$ cat src/rtl/cnn_pkg.sv
// Shared definitions for the CNN accelerator datapath blocks.
//   WORD_W             : width of one FP32 word
//   ofm_reader_state_e : control states of the output feature-map reader
//   FP32_ZERO          : IEEE-754 +0.0 bit pattern
package cnn_pkg;

  localparam int WORD_W = 32;

  typedef enum logic [1:0] {
    IDLE  = 2'd0,
    READ  = 2'd1,
    DRAIN = 2'd2,
    FIN   = 2'd3
  } ofm_reader_state_e;

  localparam logic [WORD_W-1:0] FP32_ZERO = 32'h0000_0000;

endpackage

$ cat src/rtl/ofm_skid_fifo.sv
// Two-entry FIFO that decouples the buffer read pipeline from the output stream.
// Ports:
//   clk, rst_n    : clock, asynchronous active-low reset (clears pointers/count)
//   push, wdata   : write strobe and word
//   pop, rdata    : read strobe and head word (rdata valid while !empty)
//   full, empty   : occupancy flags
//   count         : current occupancy, 0..2
module ofm_skid_fifo #(
  parameter int WIDTH_p = 33
) (
  input  logic               clk,
  input  logic               rst_n,
  input  logic               push,
  input  logic [WIDTH_p-1:0] wdata,
  input  logic               pop,
  output logic [WIDTH_p-1:0] rdata,
  output logic               full,
  output logic               empty,
  output logic [1:0]         count
);

  logic [WIDTH_p-1:0] mem [2];
  logic               wr_ptr;
  logic               rd_ptr;
  logic [1:0]         cnt;

  always_ff @(posedge clk or negedge rst_n) begin
    if (!rst_n) begin
      wr_ptr <= 1'b0;
      rd_ptr <= 1'b0;
      cnt    <= 2'd0;
    end else begin
      if (push) wr_ptr <= ~wr_ptr;
      if (pop)  rd_ptr <= ~rd_ptr;
      cnt <= cnt + {1'b0, push} - {1'b0, pop};
    end
  end

  // Storage carries no reset: entries are only observed while count says they are live.
  always_ff @(posedge clk) begin
    if (push) mem[wr_ptr] <= wdata;
  end

  assign rdata = mem[rd_ptr];
  assign full  = (cnt == 2'd2);
  assign empty = (cnt == 2'd0);
  assign count = cnt;

endmodule

$ cat src/rtl/ofm_reader.sv
// Output feature-map reader: walks the M_p x R_p x C_p output buffer (c fastest,
// then r, then m) through a 1-cycle-latency synchronous read port and streams the
// words on a valid/ready interface, flagging the final word with last_o.
// Optional build macro OFM_RELU_EN: words with the sign bit set are replaced by
// +0.0 as they enter the output FIFO; otherwise data is passed bit-exact.
// Ports:
//   clk_i, reset_n_i : clock, asynchronous active-low reset
//   start_i          : begin readout (only honoured in IDLE)
//   rd_en_o, rd_addr_o, rd_data_i : buffer read port (data one cycle after rd_en_o)
//   data_o, valid_o, ready_i, last_o : output stream
//   busy_o           : not IDLE
//   done_o           : one-cycle completion pulse
module ofm_reader
  import cnn_pkg::*;
#(
  parameter int M_p      = 4,
  parameter int R_p      = 16,
  parameter int C_p      = 16,
  parameter int W_p      = WORD_W,
  parameter int ADDR_W_p = $clog2(M_p*R_p*C_p)
) (
  input  logic                clk_i,
  input  logic                reset_n_i,
  input  logic                start_i,
  output logic                rd_en_o,
  output logic [ADDR_W_p-1:0] rd_addr_o,
  input  logic [W_p-1:0]      rd_data_i,
  output logic [W_p-1:0]      data_o,
  output logic                valid_o,
  input  logic                ready_i,
  output logic                last_o,
  output logic                busy_o,
  output logic                done_o
);

  localparam int M_W = (M_p > 1) ? $clog2(M_p) : 1;
  localparam int R_W = (R_p > 1) ? $clog2(R_p) : 1;
  localparam int C_W = (C_p > 1) ? $clog2(C_p) : 1;
  localparam logic [M_W-1:0] M_LAST = M_W'(M_p - 1);
  localparam logic [R_W-1:0] R_LAST = R_W'(R_p - 1);
  localparam logic [C_W-1:0] C_LAST = C_W'(C_p - 1);

  function automatic logic [W_p-1:0] rectify(input logic [W_p-1:0] w);
`ifdef OFM_RELU_EN
    // Any word with the sign bit set (negatives, -0.0, negative NaN) clamps to +0.0.
    return w[W_p-1] ? W_p'(FP32_ZERO) : w;
`else
    return w;
`endif
  endfunction

  ofm_reader_state_e state, state_nxt;

  logic [M_W-1:0] m_cnt;
  logic [R_W-1:0] r_cnt;
  logic [C_W-1:0] c_cnt;
  logic           final_addr;
  logic           issue;
  logic           pop;
  logic [2:0]     pending;

  logic           vld_p1;
  logic           last_p1;

  logic [W_p:0]   fifo_wdata;
  logic [W_p:0]   fifo_rdata;
  logic           fifo_full;
  logic           fifo_empty;
  logic [1:0]     fifo_count;
  logic           fifo_push;

  assign final_addr = (m_cnt == M_LAST) && (r_cnt == R_LAST) && (c_cnt == C_LAST);
  assign pop        = !fifo_empty && ready_i;

  // Words already buffered plus the read still in flight, with this cycle's pop
  // already credited; a new read is allowed only if that leaves a free slot.
  assign pending = {1'b0, fifo_count} + {2'b0, vld_p1} - {2'b0, pop};
  assign issue   = (state == READ) && (pending < 3'd2);

  always_ff @(posedge clk_i or negedge reset_n_i) begin
    if (!reset_n_i) begin
      state   <= IDLE;
      m_cnt   <= '0;
      r_cnt   <= '0;
      c_cnt   <= '0;
      vld_p1  <= 1'b0;
      last_p1 <= 1'b0;
    end else begin
      state   <= state_nxt;
      vld_p1  <= issue;
      last_p1 <= issue && final_addr;
      if (state == IDLE && start_i) begin
        m_cnt <= '0;
        r_cnt <= '0;
        c_cnt <= '0;
      end else if (issue) begin
        if (c_cnt == C_LAST) begin
          c_cnt <= '0;
          if (r_cnt == R_LAST) begin
            r_cnt <= '0;
            m_cnt <= (m_cnt == M_LAST) ? '0 : m_cnt + M_W'(1);
          end else begin
            r_cnt <= r_cnt + R_W'(1);
          end
        end else begin
          c_cnt <= c_cnt + C_W'(1);
        end
      end
    end
  end

  always_comb begin
    state_nxt = state;
    unique case (state)
      IDLE:    if (start_i) state_nxt = READ;
      READ:    if (issue && final_addr) state_nxt = DRAIN;
      DRAIN:   if (pop && fifo_rdata[W_p]) state_nxt = FIN;
      FIN:     state_nxt = IDLE;
      default: state_nxt = IDLE;
    endcase
  end

  // ---- stage p1: buffer word returns, enters FIFO with its last flag ----
  // The push guard never trips in normal operation (issue gating keeps a slot
  // free); it keeps the FIFO pointers consistent if that invariant were broken.
  assign fifo_push  = vld_p1 && (!fifo_full || pop);
  assign fifo_wdata = {last_p1, rectify(rd_data_i)};

  ofm_skid_fifo #(
    .WIDTH_p(W_p + 1)
  ) u_fifo (
    .clk   (clk_i),
    .rst_n (reset_n_i),
    .push  (fifo_push),
    .wdata (fifo_wdata),
    .pop   (pop),
    .rdata (fifo_rdata),
    .full  (fifo_full),
    .empty (fifo_empty),
    .count (fifo_count)
  );

  // ---- stage p2: FIFO head drives the stream ----
  always_comb begin
    rd_en_o   = issue;
    rd_addr_o = ADDR_W_p'(int'(m_cnt) * (R_p * C_p) + int'(r_cnt) * C_p + int'(c_cnt));
    valid_o   = !fifo_empty;
    data_o    = '0;
    last_o    = 1'b0;
    if (!fifo_empty) begin
      data_o = fifo_rdata[W_p-1:0];
      last_o = fifo_rdata[W_p];
    end
    busy_o = (state != IDLE);
    done_o = (state == FIN);
  end

endmodule

$ cat config.mk
export PLATFORM = asap7
export DESIGN_NAME = ofm_reader
export DESIGN_NICKNAME = d
export VERILOG_FILES = /design/src/rtl/cnn_pkg.sv /design/src/rtl/ofm_skid_fifo.sv /design/src/rtl/ofm_reader.sv
export SDC_FILE = /design/constraint.sdc
export NUM_CORES = 1
export LEC_CHECK = 0
export ABC_AREA = 0
export BUFFER_PORTS_ARGS = -buffer_cell BUFx3_ASAP7_75t_R
export CORE_ASPECT_RATIO = 0.8
export CORE_MARGIN = 1.2
export CORE_UTILIZATION = 57
export CORNER = TC
export DETAILED_ROUTE_END_ITERATION = 10
export HOLD_SLACK_MARGIN = 3.0
export PLACE_DENSITY = 0.82
export SYNTH_ARGS = -nofsm -noshare
export SYNTH_HDL_FRONTEND = slang
export SYNTH_SLANG_ARGS = --single-unit
$ cat constraint.sdc
# times in ps, capacitances in fF
create_clock -name clk_i -period 335 [get_ports clk_i]
set_clock_uncertainty 15 [all_clocks]
set_input_delay 16.75 -clock clk_i [delete_from_list [all_inputs] [get_ports clk_i]]
set_output_delay 16.75 -clock clk_i [all_outputs]
set_load 1 [all_outputs]
$ cat asap7_excerpts/config.mk
# Excerpt of asap7/config.mk
# The design's config.mk overrides what is set with ?=.
export DONT_USE_CELLS          = *x1p*_ASAP7* *xp*_ASAP7*
export DONT_USE_CELLS          += SDF* ICG*
export PLACE_DENSITY ?= 0.60
export MIN_ROUTING_LAYER       ?= M2
export MIN_CLK_ROUTING_LAYER   ?= M4
export MAX_ROUTING_LAYER       ?= M7
$ cat asap7_excerpts/tech.lef
# Excerpt of asap7/lef/asap7_tech_1x_201209.lef
LAYER M2
  TYPE ROUTING ;
  DIRECTION HORIZONTAL ;
  WIDTH 0.018 ;
  PITCH 0.045 0.036 ;
END M2
LAYER M3
  TYPE ROUTING ;
  DIRECTION VERTICAL ;
  PITCH 0.036 ;
  WIDTH 0.018 ;
END M3
LAYER M4
  TYPE ROUTING ;
  DIRECTION HORIZONTAL ;
  PITCH 0.048 ;
  WIDTH 0.024 ;
END M4
LAYER M5
  TYPE ROUTING ;
  DIRECTION VERTICAL ;
  PITCH 0.048 ;
  WIDTH 0.024 ;
END M5
LAYER M6
  TYPE ROUTING ;
  DIRECTION HORIZONTAL ;
  PITCH 0.064 ;
  WIDTH 0.032 ;
END M6
LAYER M7
  TYPE ROUTING ;
  DIRECTION VERTICAL ;
  PITCH 0.064 ;
  WIDTH 0.032 ;
  TYPE ROUTING ;
  DIRECTION VERTICAL ;
END M7
# Excerpt of asap7/lef/asap7sc7p5t_28_R_1x_220121a.lef
SITE asap7sc7p5t
  CLASS CORE ;
  SIZE 0.054 BY 0.270 ;
END asap7sc7p5t
$ cat asap7_excerpts/setRC.tcl
# Excerpt of asap7/setRC.tcl
# Resistance in kohm and capacitance in fF, per um of wire. Final timing uses extracted values instead.
set_layer_rc -layer M2 -resistance 4.62311E-02 -capacitance 1.84542E-01
set_layer_rc -layer M3 -resistance 3.63251E-02 -capacitance 1.53955E-01
set_layer_rc -layer M4 -resistance 2.03083E-02 -capacitance 1.89434E-01
set_layer_rc -layer M5 -resistance 1.93005E-02 -capacitance 1.71593E-01
set_layer_rc -layer M6 -resistance 1.18619E-02 -capacitance 1.76146E-01
set_layer_rc -layer M7 -resistance 1.25311E-02 -capacitance 1.47030E-01
set_wire_rc -signal -resistance 3.23151E-02 -capacitance 1.73323E-01
set_wire_rc -clock -resistance 5.13971E-02 -capacitance 1.44549E-01
$ cat asap7_excerpts/cells.lib
/* Excerpt of the cell library that the flow read, with its values unchanged. Cells: for some kinds
   of gate, the type with the most instances after synthesis of run 1. Some cells of the worst setup
   path after layout of run 1 are included. Some of that path's arcs have their delay table, with
   only the index points near the path's slews and loads. Of an arc's conditions, only those that
   set its delay on the path are kept. Units and nominal conditions, the same in each file, are
   given once. Everything else is left out. */
/* asap7/lib/NLDM/asap7sc7p5t_INVBUF_RVT_TT_nldm_220122.lib.gz */
library (asap7sc7p5t_INVBUF_RVT_TT_nldm_211120) {
  delay_model : table_lookup;
  capacitive_load_unit (1,ff);
  leakage_power_unit : "1pW";
  time_unit : "1ps";
  voltage_unit : "1V";
  nom_temperature : 25;
  nom_voltage : 0.7;
  operating_conditions (PVT_0P7V_25C) {
    process : 1;
    temperature : 25;
    voltage : 0.7;
  }
  lu_table_template (delay_template_7x7_x1) {
    variable_1 : input_net_transition;
    variable_2 : total_output_net_capacitance;
  }
  cell (BUFx3_ASAP7_75t_R) {
    area : 0.08748;
    pin (Y) {
      direction : output;
      function : "A";
      timing () {
        related_pin : "A";
        timing_sense : positive_unate;
        timing_type : combinational;
        cell_fall (delay_template_7x7_x1) {
          index_1 ("5, 10, 20, 40");
          index_2 ("1.44, 2.88");
          values ( \
            "16.6395, 18.8667", \
            "18.3329, 20.5664", \
            "22.0225, 24.2364", \
            "28.2286, 30.5576" \
          );
        }
      }
    }
    pin (A) {
      direction : input;
      capacitance : 0.62959;
    }
  }
  cell (BUFx6f_ASAP7_75t_R) {
    area : 0.1458;
    pin (Y) {
      direction : output;
      function : "A";
      timing () {
        related_pin : "A";
        timing_sense : positive_unate;
        timing_type : combinational;
        cell_rise (delay_template_7x7_x1) {
          index_1 ("40, 80, 160");
          index_2 ("23.04, 46.08");
          values ( \
            "39.4574, 54.9336", \
            "46.4557, 61.9693", \
            "55.9021, 71.342" \
          );
        }
      }
    }
    pin (A) {
      direction : input;
      capacitance : 1.20287;
    }
  }
  cell (INVx1_ASAP7_75t_R) {
    area : 0.04374;
    leakage_power () {
      value : 51.1588;
    }
    pin (Y) {
      direction : output;
      function : "!A";
    }
    pin (A) {
      direction : input;
      capacitance : 0.619928;
    }
  }
}
/* asap7/lib/NLDM/asap7sc7p5t_OA_RVT_TT_nldm_211120.lib.gz */
library (asap7sc7p5t_OA_RVT_TT_nldm_211120) {
  lu_table_template (delay_template_7x7_x1) {
    variable_1 : input_net_transition;
    variable_2 : total_output_net_capacitance;
  }
  cell (OA211x2_ASAP7_75t_R) {
    area : 0.11664;
    pin (Y) {
      direction : output;
      function : "(A1 * B * C) + (A2 * B * C)";
      timing () {
        related_pin : "C";
        timing_sense : positive_unate;
        timing_type : combinational;
        when : "(A1 * A2 * B)";
        cell_fall (delay_template_7x7_x1) {
          index_1 ("10, 20, 40, 80");
          index_2 ("1.44, 2.88");
          values ( \
            "38.6479, 42.7264", \
            "42.104, 46.1781", \
            "49.774, 53.8421", \
            "64.0913, 68.2256" \
          );
        }
      }
    }
    pin (A1) {
      direction : input;
      capacitance : 0.488092;
    }
    pin (A2) {
      direction : input;
      capacitance : 0.516908;
    }
    pin (B) {
      direction : input;
      capacitance : 0.393812;
    }
    pin (C) {
      direction : input;
      capacitance : 0.404454;
    }
  }
}
/* asap7/lib/NLDM/asap7sc7p5t_SEQ_RVT_TT_nldm_220123.lib */
library (asap7sc7p5t_SEQ_RVT_TT_nldm_220123) {
  lu_table_template (delay_template_7x7) {
    variable_1 : input_net_transition;
    variable_2 : total_output_net_capacitance;
  }
  cell (DFFASRHQNx1_ASAP7_75t_R) {
    area : 0.37908;
    pin (QN) {
      direction : output;
      function : "IQN";
      timing () {
        related_pin : "CLK";
        timing_sense : non_unate;
        timing_type : rising_edge;
        cell_rise (delay_template_7x7) {
          index_1 ("20, 40");
          index_2 ("2.88, 5.76, 11.52");
          values ( \
            "70.0939, 84.197, 108.496", \
            "75.668, 89.7751, 114.05" \
          );
        }
      }
    }
    pin (CLK) {
      direction : input;
      capacitance : 0.462899;
    }
    pin (D) {
      direction : input;
      capacitance : 0.561679;
    }
    pin (RESETN) {
      direction : input;
      capacitance : 0.73979;
    }
    pin (SETN) {
      direction : input;
      capacitance : 1.07945;
    }
    ff (IQN,IQNN) {
      clear : "!SETN";
      clocked_on : "CLK";
      next_state : "!D";
      preset : "!RESETN";
    }
  }
  cell (DFFHQNx1_ASAP7_75t_R) {
    area : 0.2916;
    leakage_power () {
      value : 229.737;
    }
    pin (QN) {
      direction : output;
      function : "IQN";
    }
    pin (CLK) {
      direction : input;
      capacitance : 0.474736;
    }
    pin (D) {
      direction : input;
      capacitance : 0.558822;
    }
    ff (IQN,IQNN) {
      clocked_on : "CLK";
      next_state : "!D";
    }
  }
}
/* asap7/lib/NLDM/asap7sc7p5t_SIMPLE_RVT_TT_nldm_211120.lib.gz */
library (asap7sc7p5t_SIMPLE_RVT_TT_nldm_211120) {
  lu_table_template (delay_template_7x7_x1) {
    variable_1 : input_net_transition;
    variable_2 : total_output_net_capacitance;
  }
  cell (AND3x1_ASAP7_75t_R) {
    area : 0.08748;
    leakage_power () {
      value : 100.76;
    }
    pin (Y) {
      direction : output;
      function : "(A * B * C)";
    }
    pin (A) {
      direction : input;
      capacitance : 0.589755;
    }
    pin (B) {
      direction : input;
      capacitance : 0.553015;
    }
    pin (C) {
      direction : input;
      capacitance : 0.55229;
    }
  }
  cell (NAND2x1_ASAP7_75t_R) {
    area : 0.08748;
    pin (Y) {
      direction : output;
      function : "(!A) + (!B)";
      timing () {
        related_pin : "B";
        timing_sense : negative_unate;
        timing_type : combinational;
        cell_fall (delay_template_7x7_x1) {
          index_1 ("40, 80, 160, 320");
          index_2 ("0.72, 1.44, 2.88");
          values ( \
            "12.9037, 16.8992, 23.1671", \
            "15.9811, 21.3879, 30.0204", \
            "19.2702, 26.6206, 38.4652", \
            "21.6028, 31.7518, 47.6553" \
          );
        }
      }
    }
    pin (A) {
      direction : input;
      capacitance : 0.990183;
    }
    pin (B) {
      direction : input;
      capacitance : 0.990331;
    }
  }
}
**Word-level counts from Yosys, hierarchy flattened**

Memories as Yosys holds them, arrays and structs flattened.
Cells that the tools add are included.

- Bits in latches: 0
- Memories kept: 1
- Word-level logic and storage cells: 72
- Bits of input ports: 36
- Register bits: 18
- RAM bits: 66
- ROM bits: 0
- Output and inout port bits: 47

Memory list:

| name | words | width | rd ports | clocked after memory_dff | write ports | line | RTL |
|---|---|---|---|---|---|---|---|
| u_fifo.mem | 2 | 33 | 1 | 0 | 1 | ofm_skid_fifo.sv:22 | `logic [WIDTH_p-1:0] mem [2];` |

- Mux-type cells: 20
- Magnitude comparators: 1
- Multiply operators: 0
- Reductions and logical operators: 20
- Divide/modulo/power cells: 0
- Eq/ne operators: 10
- Shift operators: 0
- $add $sub $neg: 9
- Bitwise operators: 2

Operator list:

| operator | number |
|---|---|
| 32-bit 2-to-1 mux | 1 |
| 4-bit 2-to-1 mux | 7 |
| 2-bit 2-to-1 mux | 8 |
| 10-bit by 4-bit adder with 10-bit output | 1 |
| 10-bit by 8-bit adder with 10-bit output | 1 |
| 4-bit by 1-bit adder with 4-bit output, second input constant | 2 |
| 2-bit == test, second input constant | 4 |
| 4-bit == test, second input constant | 2 |
| 1-bit logical AND | 8 |
| 2-bit case mux with 4 select lines | 1 |
| 2-bit nonzero test | 4 |
| 3-bit AND reduction | 2 |
| 2-bit logical NOT | 2 |
| 2-bit inequality test, second input constant | 2 |
| 2-bit by 1-bit adder with 3-bit output | 1 |
| 3-bit by 2-bit less-than comparator with 1-bit output, second input constant | 1 |
| 1-bit 2-to-1 mux | 3 |
| 3-bit by 1-bit subtractor with 3-bit output | 1 |
| 2-bit by 1-bit adder with 2-bit output | 1 |
| 2-bit by 1-bit adder with 2-bit output, second input constant | 1 |
| 2-bit by 1-bit == test with 1-bit output, second input constant | 1 |
| 1-bit logical NOT | 2 |
| 2-bit by 1-bit inequality test with 1-bit output, second input constant | 1 |
| 1-bit NOT | 2 |
| 3 further kinds | 3 |

**Longest topological paths before layout**

Gate-level depths: netlist of run 1.

- Word-level depth: 9
- Gate-level depth with buffers: 6

**Cells and area by module**

A second synthesis of run 1 with hierarchy kept.

- Cells, all modules: 481
- Area, all modules: 60.697 um2

By module, submodules not included:

| module | times used | cells an instance | area each (um2) | seq. area each (um2) |
|---|---|---|---|---|
| ofm_skid_fifo | 1 | 347 | 44.586 | 20.762 |
| ofm_reader | 1 | 134 | 16.111 | 5.307 |

**Least setup slack after synthesis of run 1**

Ideal clock, no wire load.

- Kind: reg-to-reg
- Start point: register u_fifo.cnt[0], in the netlist u_fifo.count[0]
- End point: register c_cnt[2]
- Cell stages (with the launch flop): 6
- Period minus slack after synthesis: 255.6 ps
- Library setup time: 8.4 ps
- Arrival: 232.2 ps
- Setup slack: 79.4 ps
- Cells stage by stage: DFFASRHQNx1 -> OR2x2 -> AOI22x1 -> BUFx6f -> OR5x1 -> AO21x2

- Word-level cells in the longest chain between the ends: 7

RTL lines:

| what | line | RTL |
|---|---|---|
| from (decl) | ofm_skid_fifo.sv:25 | `logic [1:0] cnt;` |
| from (signal assigned) | ofm_skid_fifo.sv:35 | `cnt <= cnt + {1'b0, push} - {1'b0, pop};` |
| parallel branches: the longest is 3 deep, another holds 2-bit by 1-bit adder with 3-bit output | n/a |  |
| 3-bit by 1-bit subtractor with 3-bit output * | ofm_reader.sv:77 | `assign pending = {1'b0, fifo_count} + {2'b0, vld_p1} - {2'b0, pop};` |
| 3-bit by 2-bit less-than comparator with 1-bit output * | ofm_reader.sv:78 | `assign issue = (state == READ) && (pending < 3'd2);` |
| 1-bit logical AND * | ofm_reader.sv:78 |  |
| 2-bit nonzero test (no source line) * | n/a |  |
| to (signal assigned) | ofm_reader.sv:106 | `c_cnt <= c_cnt + C_W'(1);` |
| to (decl) | ofm_reader.sv:56 | `logic [C_W-1:0] c_cnt;` |

Mark *: on every way between the ends.
A chain may end at the register's enable or synchronous reset.

**Worst setup path after layout of run 1**

- Start point: register u_fifo.rd_ptr
- End point: output data_o[8]

- Word-level cells in the longest chain between the ends: 2

RTL lines:

| what | line | RTL |
|---|---|---|
| from (decl) | ofm_skid_fifo.sv:24 | `logic rd_ptr;` |
| from (signal assigned) | ofm_skid_fifo.sv:34 | `if (pop) rd_ptr <= ~rd_ptr;` |
| memory read 2 x 33 bit | n/a |  |
| 32-bit 2-to-1 mux | ofm_reader.sv:150 | `if (!fifo_empty) begin` |
| to (decl) | ofm_reader.sv:28 | `output logic [W_p-1:0] data_o,` |

Every way passes these cells.

**The excerpt's cells in the synthesized netlist of run 1**

Cells by type:

| library cell | number | area (um2) |
|---|---|---|
| INVx1 | 83 | 3.630 |
| DFFHQNx1 | 66 | 19.246 |
| AND3x1 | 40 | 3.499 |
| OA211x2 | 35 | 4.082 |
| NAND2x1 | 35 | 3.062 |
| DFFASRHQNx1 | 18 | 6.823 |
| BUFx6f | 3 | 0.437 |
| BUFx3 | 1 | 0.087 |
| other types (26) | 192 | 18.429 |
| total | 473 | 59.297 |

**Worst setup path after layout of run 1, arc by arc**

Loads are pin plus wire capacitance. Wire resistance can move a delay away from a plain table lookup.

- Kind: reg-to-output
- Launch clock arrival: 63.0 ps

Arcs:

| library cell | timing arc | edges | input wire delay (ps) | slew at the input (ps) | load (fF) | arc delay (ps) |
|---|---|---|---|---|---|---|
| DFFASRHQNx1 | CLK->QN | rise->rise | 0.0 | 24.2 | 4.85 | 80.7 |
| BUFx6f | A->Y | rise->rise | 0.3 | 58.0 | 40.30 | 44.6 |
| NAND2x1 | B->Y | rise->fall | 17.5 | 88.8 | 0.66 | 15.8 |
| OA211x2 | C->Y | fall->fall | 0.1 | 20.7 | 0.78 | 40.5 |
| BUFx3 | A->Y | fall->fall | 0.1 | 13.1 | 1.18 | 19.1 |

- Arrival: 281.8 ps
- Required time: 303.2 ps
- Setup slack: 21.5 ps

==> flow_metrics.py, run 1 <==
metrics = {
    "global_route": {
        "grt_first_pass_wirelength_mm": 2.089,
        "grt_pass1_vias": 4599,
        "grt_max_degree": 47,
        "overflow": 0,
        "track_usage_pct": 9.832,
    },
    "cells_and_area": {
        "seqCellArea_um2": 26.07,
        "insertedDiodeCount": 0,
        "fin_util_pct": 76.44,
        "final_cell_area_um2": 77.23,
        "drive_above_1_share_pct": 46.11,
        "area_growth_pct": 30.24,
        "finalNetCount": 700,
        "fillers": 476,
        "multi_input_area_um2": 26.56,
    },
    "sta": {
        "fmax_ghz": 3.190,
        "fin_crit_sh_pct": 93.59,
        "fin_ws_ps": 21.49,
        "rsz0062_at_grt": "no",
        "slew_headroom_pct": 68.94,
        "tightestPinTransition_ps": 99.38,
        "slew_violations": 0,
        "fin_crit_ps": 313.5,
        "hold_viol": 0,
        "tns_ps": 0,
        "setup_viol_count_final": 0,
    },
    "power": {
        "p_sw_share_pct": 35.11,
        "power.total_mw": 1.941,
        "irDropWorstVdd_uv": 6965,
        "p_int_mw": 1.260,
        "powerDensity_mw_per_mm2": 25140,
        "power_frac_seq_pct": 33.5,
        "clkPwrFrac_pct": 10.9,
        "p_leak_nw": 64.35,
        "p_sw_mw": 0.6817,
        "p_comb_share_pct": 55.6,
    },
    "critical_path": {
        "arrival_ps": 282,
        "worstSetupEndpointType": "output port",
        "r2r_cells": 7,
        "crit_type": "reg -> out",
        "rr_endpoint": "u_fifo.mem[0][25]",
        "reg2reg_slack_ps": 30,
        "cp_max_fo": 46,
        "reg2reg_from": "u_fifo.count[0]",
        "cp-startpoint": "u_fifo.rd_ptr",
        "cp.required_ps": 303,
        "startpoint_type": "flip-flop",
        "crit_end": "data_o[8]",
    },
    "placement": {
        "placed_area_um2": 67.55,
        "place_ws_ps": 55.56,
        "post-dp-hpwl_um": 822.4,
        "io_buffers": 82,
        "place_congestion": 0.5393,
    },
    "clocking": {
        "cts_tree": "done",
        "path_clk_slew_ps": 25,
        "numCtsBuffers": 9,
        "cts_root_buf": "BUFx4",
        "cts_sinks": 84,
        "clockBufferDepth": 2,
        "clk_latency_ps": 64,
        "htree_num_levels": 3,
    },
    "floorplanning": {
        "dieArea_um2": 159.0,
        "ios": 83,
        "die_w_um": 13.80,
        "start_util_pct": 58.69,
        "num_rows": 33,
        "die_h_um": 11.52,
        "core_um2": 101.0,
    },
    "detailed_routing": {
        "first_iter_violations": 72,
        "wire_per_inst_um": 1.737,
        "vias": 4913,
        "viasPerCell": 6.693,
        "ant_nets": 0,
        "finalWirelength_mm": 1.275,
        "drc": 0,
        "firstDrtPassIters": 4,
    },
    "yosys": {
        "ys_warn_count": 1,
        "synth.avg_cell_area_um2": 0.1254,
        "ys_seq_elements": 84,
        "netlist_instances": 473,
        "syn_area_um2": 59.30,
        "synth_cell_type_count": 34,
        "ys_seq_area_share_pct": 43.96,
    },
    "status": {
        "outcome": "complete, no violations",
    },
    "flow_run": {
        "drv_cap": 0,
    },
    "min_path": {
        "min_path_type": "in -> async",
    },
}
-- how the worst min path moves through the flow --
stage | end | slack [ps]
after detailed placement | c_cnt[3] | 7
after global routing | u_fifo.mem[0][30] | 3
after global placement | c_cnt[2] | 7
final | c_cnt[1] | 4
after CTS | u_fifo.mem[0][6] | 3
after floorplan | c_cnt[0] | -19
-- synth_stat cells --
master        n  area share, %
NAND2x2       1           0.25
DFFASRHQNx1  18             12
OAI21x1       3           0.59
BUFx3         1           0.15
AND2x2        2           0.30
AO22x1        1           0.22
AOI21x1       3           0.59
TIEHIx1       1          0.074
AO31x2        2           0.79
INVx1        83            6.1
OA21x2       38            6.5
OR5x1         6            1.2
OA211x2      35            6.9
BUFx6f        3           0.74
OA31x2        1           0.37
OR3x1        36            5.3
OR2x2         5           0.74
OR4x1         2           0.34
BUFx2        31            3.8
AND5x1        1           0.20
NOR2x1        7            1.0
OR2x6         1           0.30
DFFHQNx1     66             32
INVx5         1           0.17
NAND2x1      35            5.2
AND3x4        1           0.34
AND3x1       40            5.9
AO21x2        4           0.69
AND4x1        4           0.69
AOI22x1       1           0.25
NOR3x1        1           0.27
BUFx4f        1           0.20
XNOR2x2       2           0.54
AO21x1       36            5.3
-- layout by cell type (no fill, tap or decap), types with 2 or more instances in the layout --
cell type    count
NAND2x1         35
BUFx6f           3
BUFx3           96
BUFx10           2
AND3x1          40
OR4x1            2
AO31x2           2
AND4x1           4
AOI21x1          3
XNOR2x2          2
DFFASRHQNx1     18
NOR2x1           7
INVx3            2
OR2x2            5
OAI21x1          3
AND2x2           2
AO21x1          36
OA21x2          38
BUFx4            9
AO21x2           4
OA211x2         35
DFFHQNx1        66
OR3x1           36
OR5x1            6
INVx1           83
TIEHIx1         18
BUFx2          100
-- power by group through the flow --
| stage | Sequential (mW) | Clock (mW) | Combinational [mW] |
|---|---|---|---|
| finish | 0.650 | 0.211 | 1.08 |
| global route | 0.659 | 0.221 | 1.13 |
| CTS | 0.649 | 0.212 | 1.08 |
| detailed placement | 0.665 | 0 | 1.01 |
| global placement | 0.663 | 0 | 1.00 |
| floorplan | 0.647 | 0 | 0.790 |
-- cell families (layout without fill, tap and decap cells) --
| logic type | after synthesis | in the layout | share of synthesized area (%) |
|---|---|---|---|
| compound gates | 124 | 124 | 22.23 |
| xor+xnor | 2 | 2 | 0.5409 |
| buf+inv | 120 | 298 | 11.19 |
| flops | 84 | 84 | 43.96 |
| other cells | 1 | 18 | 0.07376 |
| simple gates | 142 | 142 | 22.01 |
-- routing by layer --
metal	vias to the layer above	part of all wire [%]	wire [µm]	GRT usage, %
M5	0	3.3	42	2.253
M3	335	47	604	19.40
M7	-	0	0	0
M2	2590	37	477	22.28
M4	49	12	150	4.116
M6	0	0	0	0
M1	1939	-	-	-
-- worst max-delay path, cell delays in order, from the launching register on --
cell and delay [ps]:
DFFASRHQNx1 81, BUFx6f 45, NAND2x1 16, OA211x2 41
BUFx3 19
-- flip-flops by register name (all words and copies together), names as in the netlist --
name           cells
c_cnt              4
last_p1            1
m_cnt              2
r_cnt              4
state              2
u_fifo.count       2
u_fifo.mem        66
u_fifo.rd_ptr      1
u_fifo.wr_ptr      1
vld_p1             1
-- metrics by stage --
step	hold WS (ps)	instances
after floorplan	-19.41	490
after global placement	6.753	615
after detailed placement	7.470	615
after CTS	3.065	730
after global routing	3.145	734
final	4.407	734
-- area by class of cell --
| class | instances | share of cell area [%] |
|---|---|---|
| multi-input combinational | 268 | 34.40 |
| tap | 66 | 2.492 |
| sequential | 84 | 33.75 |
| tie | 18 | 1.019 |
| timing repair buffer | 199 | 20.88 |
| inverter | 84 | 4.833 |
| clock inverter | 2 | 0.1888 |
| clock buffer | 13 | 2.435 |
-- what timing repair did --
action	CTS	global route
hold endpoints to repair	93	3
endpoints found under the setup margin	18	6
setup buffers	3	1
hold buffers	97	3
pin swaps	0	1
gates resized for setup	0	1
Note: power is estimated with default switching activity, not from simulation.
==> inputs of run 2 (changes only) <==
--- a/config.mk
+++ b/config.mk
@@ -13,7 +13,7 @@
 export CORNER = TC
 export DETAILED_ROUTE_END_ITERATION = 10
 export HOLD_SLACK_MARGIN = 3.0
-export PLACE_DENSITY = 0.82
+export PLACE_DENSITY_LB_ADDON = 0.05
 export SYNTH_ARGS = -nofsm -noshare
 export SYNTH_HDL_FRONTEND = slang
 export SYNTH_SLANG_ARGS = --single-unit
==> flow_metrics.py, run 2 (synthesis gave the netlist of run 1 again) <==
metrics = {
    "clocking": {
        "cts_root_buf": "BUFx4",
        "numCtsBuffers": 9,
        "htree_num_levels": 3,
        "clk_latency_ps": 65,
        "path_clk_slew_ps": 28,
        "cts_tree": "done",
        "cts_sinks": 84,
        "clockBufferDepth": 2,
    },
    "floorplanning": {
        "start_util_pct": 58.69,
        "core_um2": 101.0,
        "dieArea_um2": 159.0,
        "die_h_um": 11.52,
        "ios": 83,
        "die_w_um": 13.80,
        "num_rows": 33,
    },
    "detailed_routing": {
        "firstDrtPassIters": 4,
        "vias": 4853,
        "wire_per_inst_um": 1.669,
        "finalWirelength_mm": 1.237,
        "drc": 0,
        "wl_m2_um": 460,
        "ant_nets": 0,
        "viasPerCell": 6.549,
        "wl_m4_um": 127,
        "first_iter_violations": 149,
        "wl_m3_um": 597,
    },
    "power": {
        "p_leak_nw": 64.24,
        "irDropWorstVdd_uv": 7526,
        "powerDensity_mw_per_mm2": 24690,
    },
    "flow_run": {
        "drv_cap": 0,
    },
    "placement": {
        "place_congestion": 0.5245,
        "post-dp-hpwl_um": 776.6,
        "post-place-cells": 615,
        "io_buffers": 82,
    },
    "global_route": {
        "grt_max_degree": 58,
        "track_usage_pct": 9.752,
        "grt_first_pass_wirelength_mm": 2.085,
        "overflow": 0,
        "grt_pass1_vias": 4734,
    },
    "critical_path": {
        "r2r_cells": 7,
        "arrival_ps": 290,
        "crit_type": "reg -> out",
        "max_stage_delay_ps": 83,
        "slowest_stage": "DFFASRHQNx1",
        "startpoint_type": "flip-flop",
        "cp_num_cells": 4,
        "path_cells": "NAND2x2 > BUFx4f > OA211x2 > BUFx3",
        "path_delay_family": "flip-flops",
        "cp.required_ps": 303,
        "cp_max_fo": 19,
        "cp_num_buf_inv": 2,
        "worstSetupEndpointType": "output port",
    },
    "min_path": {
        "min_path_type": "in -> reg",
        "worstHoldPathCells": 5,
    },
    "sta": {
        "setup_viol_count_final": 0,
        "rsz0062_at_grt": "no",
        "hold_viol": 0,
        "slew_headroom_pct": 58.97,
        "fmax_ghz": 3.106,
        "fin_crit_ps": 322.0,
        "tns_ps": 0,
        "fin_crit_sh_pct": 96.11,
        "tightestPinTransition_ps": 131.3,
        "slew_violations": 0,
    },
    "cells_and_area": {
        "reg_top3": "u_fifo.mem x66, c_cnt x4, r_cnt x4",
        "area_growth_pct": 30.71,
        "insertedDiodeCount": 0,
        "finalNetCount": 706,
        "largest-register": "u_fifo.mem",
        "final_common_cell": "BUFx2",
        "largest_register_ffs": 66,
        "final_cell_mix": "107 x BUFx2, 95 x BUFx3, 83 x INVx1",
        "drive_above_1_share_pct": 46.67,
        "final_cells": 741,
        "fillers": 525,
    },
    "status": {
        "outcome": "complete, no violations",
    },
}
-- run 2: final cells by class --
class / count / area (µm²) / share of cell area, %
sequential: 84 / 26.07 / 33.63
timing repair buffer: 205 / 16.52 / 21.31
inverter: 84 / 3.732 / 4.816
tap: 66 / 1.925 / 2.483
tie: 18 / 0.7873 / 1.016
clock buffer: 11 / 1.298 / 1.674
clock inverter: 5 / 0.6124 / 0.7901
multi-input combinational: 268 / 26.56 / 34.27
-- run 2: worst paths after layout --
path,endpoint,from,slack [ps]
worst min register to register,u_fifo.mem[1][32],last_p1,36
worst max-delay path,data_o[25],u_fifo.count[0],13
worst max register to register,u_fifo.mem[0][29],u_fifo.count[0],27
worst min-delay path,u_fifo.mem[0][17],rd_data_i[17],9
min in group asynchronous,r_cnt[0],reset_n_i,18
max in group asynchronous,u_fifo.wr_ptr,reset_n_i,259
-- run 2: report_power, final --
group          switching, mW  internal, mW  total (mW)
Clock                  0.106        0.0779       0.184
Sequential            0.0931         0.552       0.645
Combinational          0.485         0.599        1.08
Total                  0.684          1.23        1.91
-- run 2: worst register-to-register path, delay by kind of cell (launching register included) --
| family | cells | stage delay (ps) |
|---|---|---|
| compound gates | 3 | 96 |
| buf+inv | 4 | 103 |
| flops | 1 | 83 |
-- run 2: per-stage QoR --
stage	total power, mW	hold slack (ps)	util, %	worst slack (ps)	cell area (µm²)
6_report	1.914	8.528	76.71	13.03	77.51
5_1_grt	1.990	5.667	76.71	0.8217	77.51
4_1_cts	1.916	6.288	76.68	5.812	77.48
3_5_place_dp	1.674	7.047	66.74	53.87	67.43
3_3_place_gp	1.665	6.342	66.74	57.28	67.43
2_1_floorplan	1.437	-19.41	-	79.39	60.04
-- run 2: layer usage --
layer	GRT usage, %	vias to the layer above	part of all wire (%)
M7	0	-	0
M6	0	0	0
M5	2.901	0	4.1
M4	3.377	54	10
M3	19.71	282	48
M2	21.60	2565	37
M1	-	1952	-
-- run 2: what timing repair did --
action | in CTS | in global routing
hold endpoints to repair | 93 | 0
setup buffers | 3 | 0
gates cloned | 0 | 0
endpoints found under the setup margin | 16 | 15
gates resized for setup | 1 | 1
hold buffers | 107 | 0
pin swaps | 1 | 1
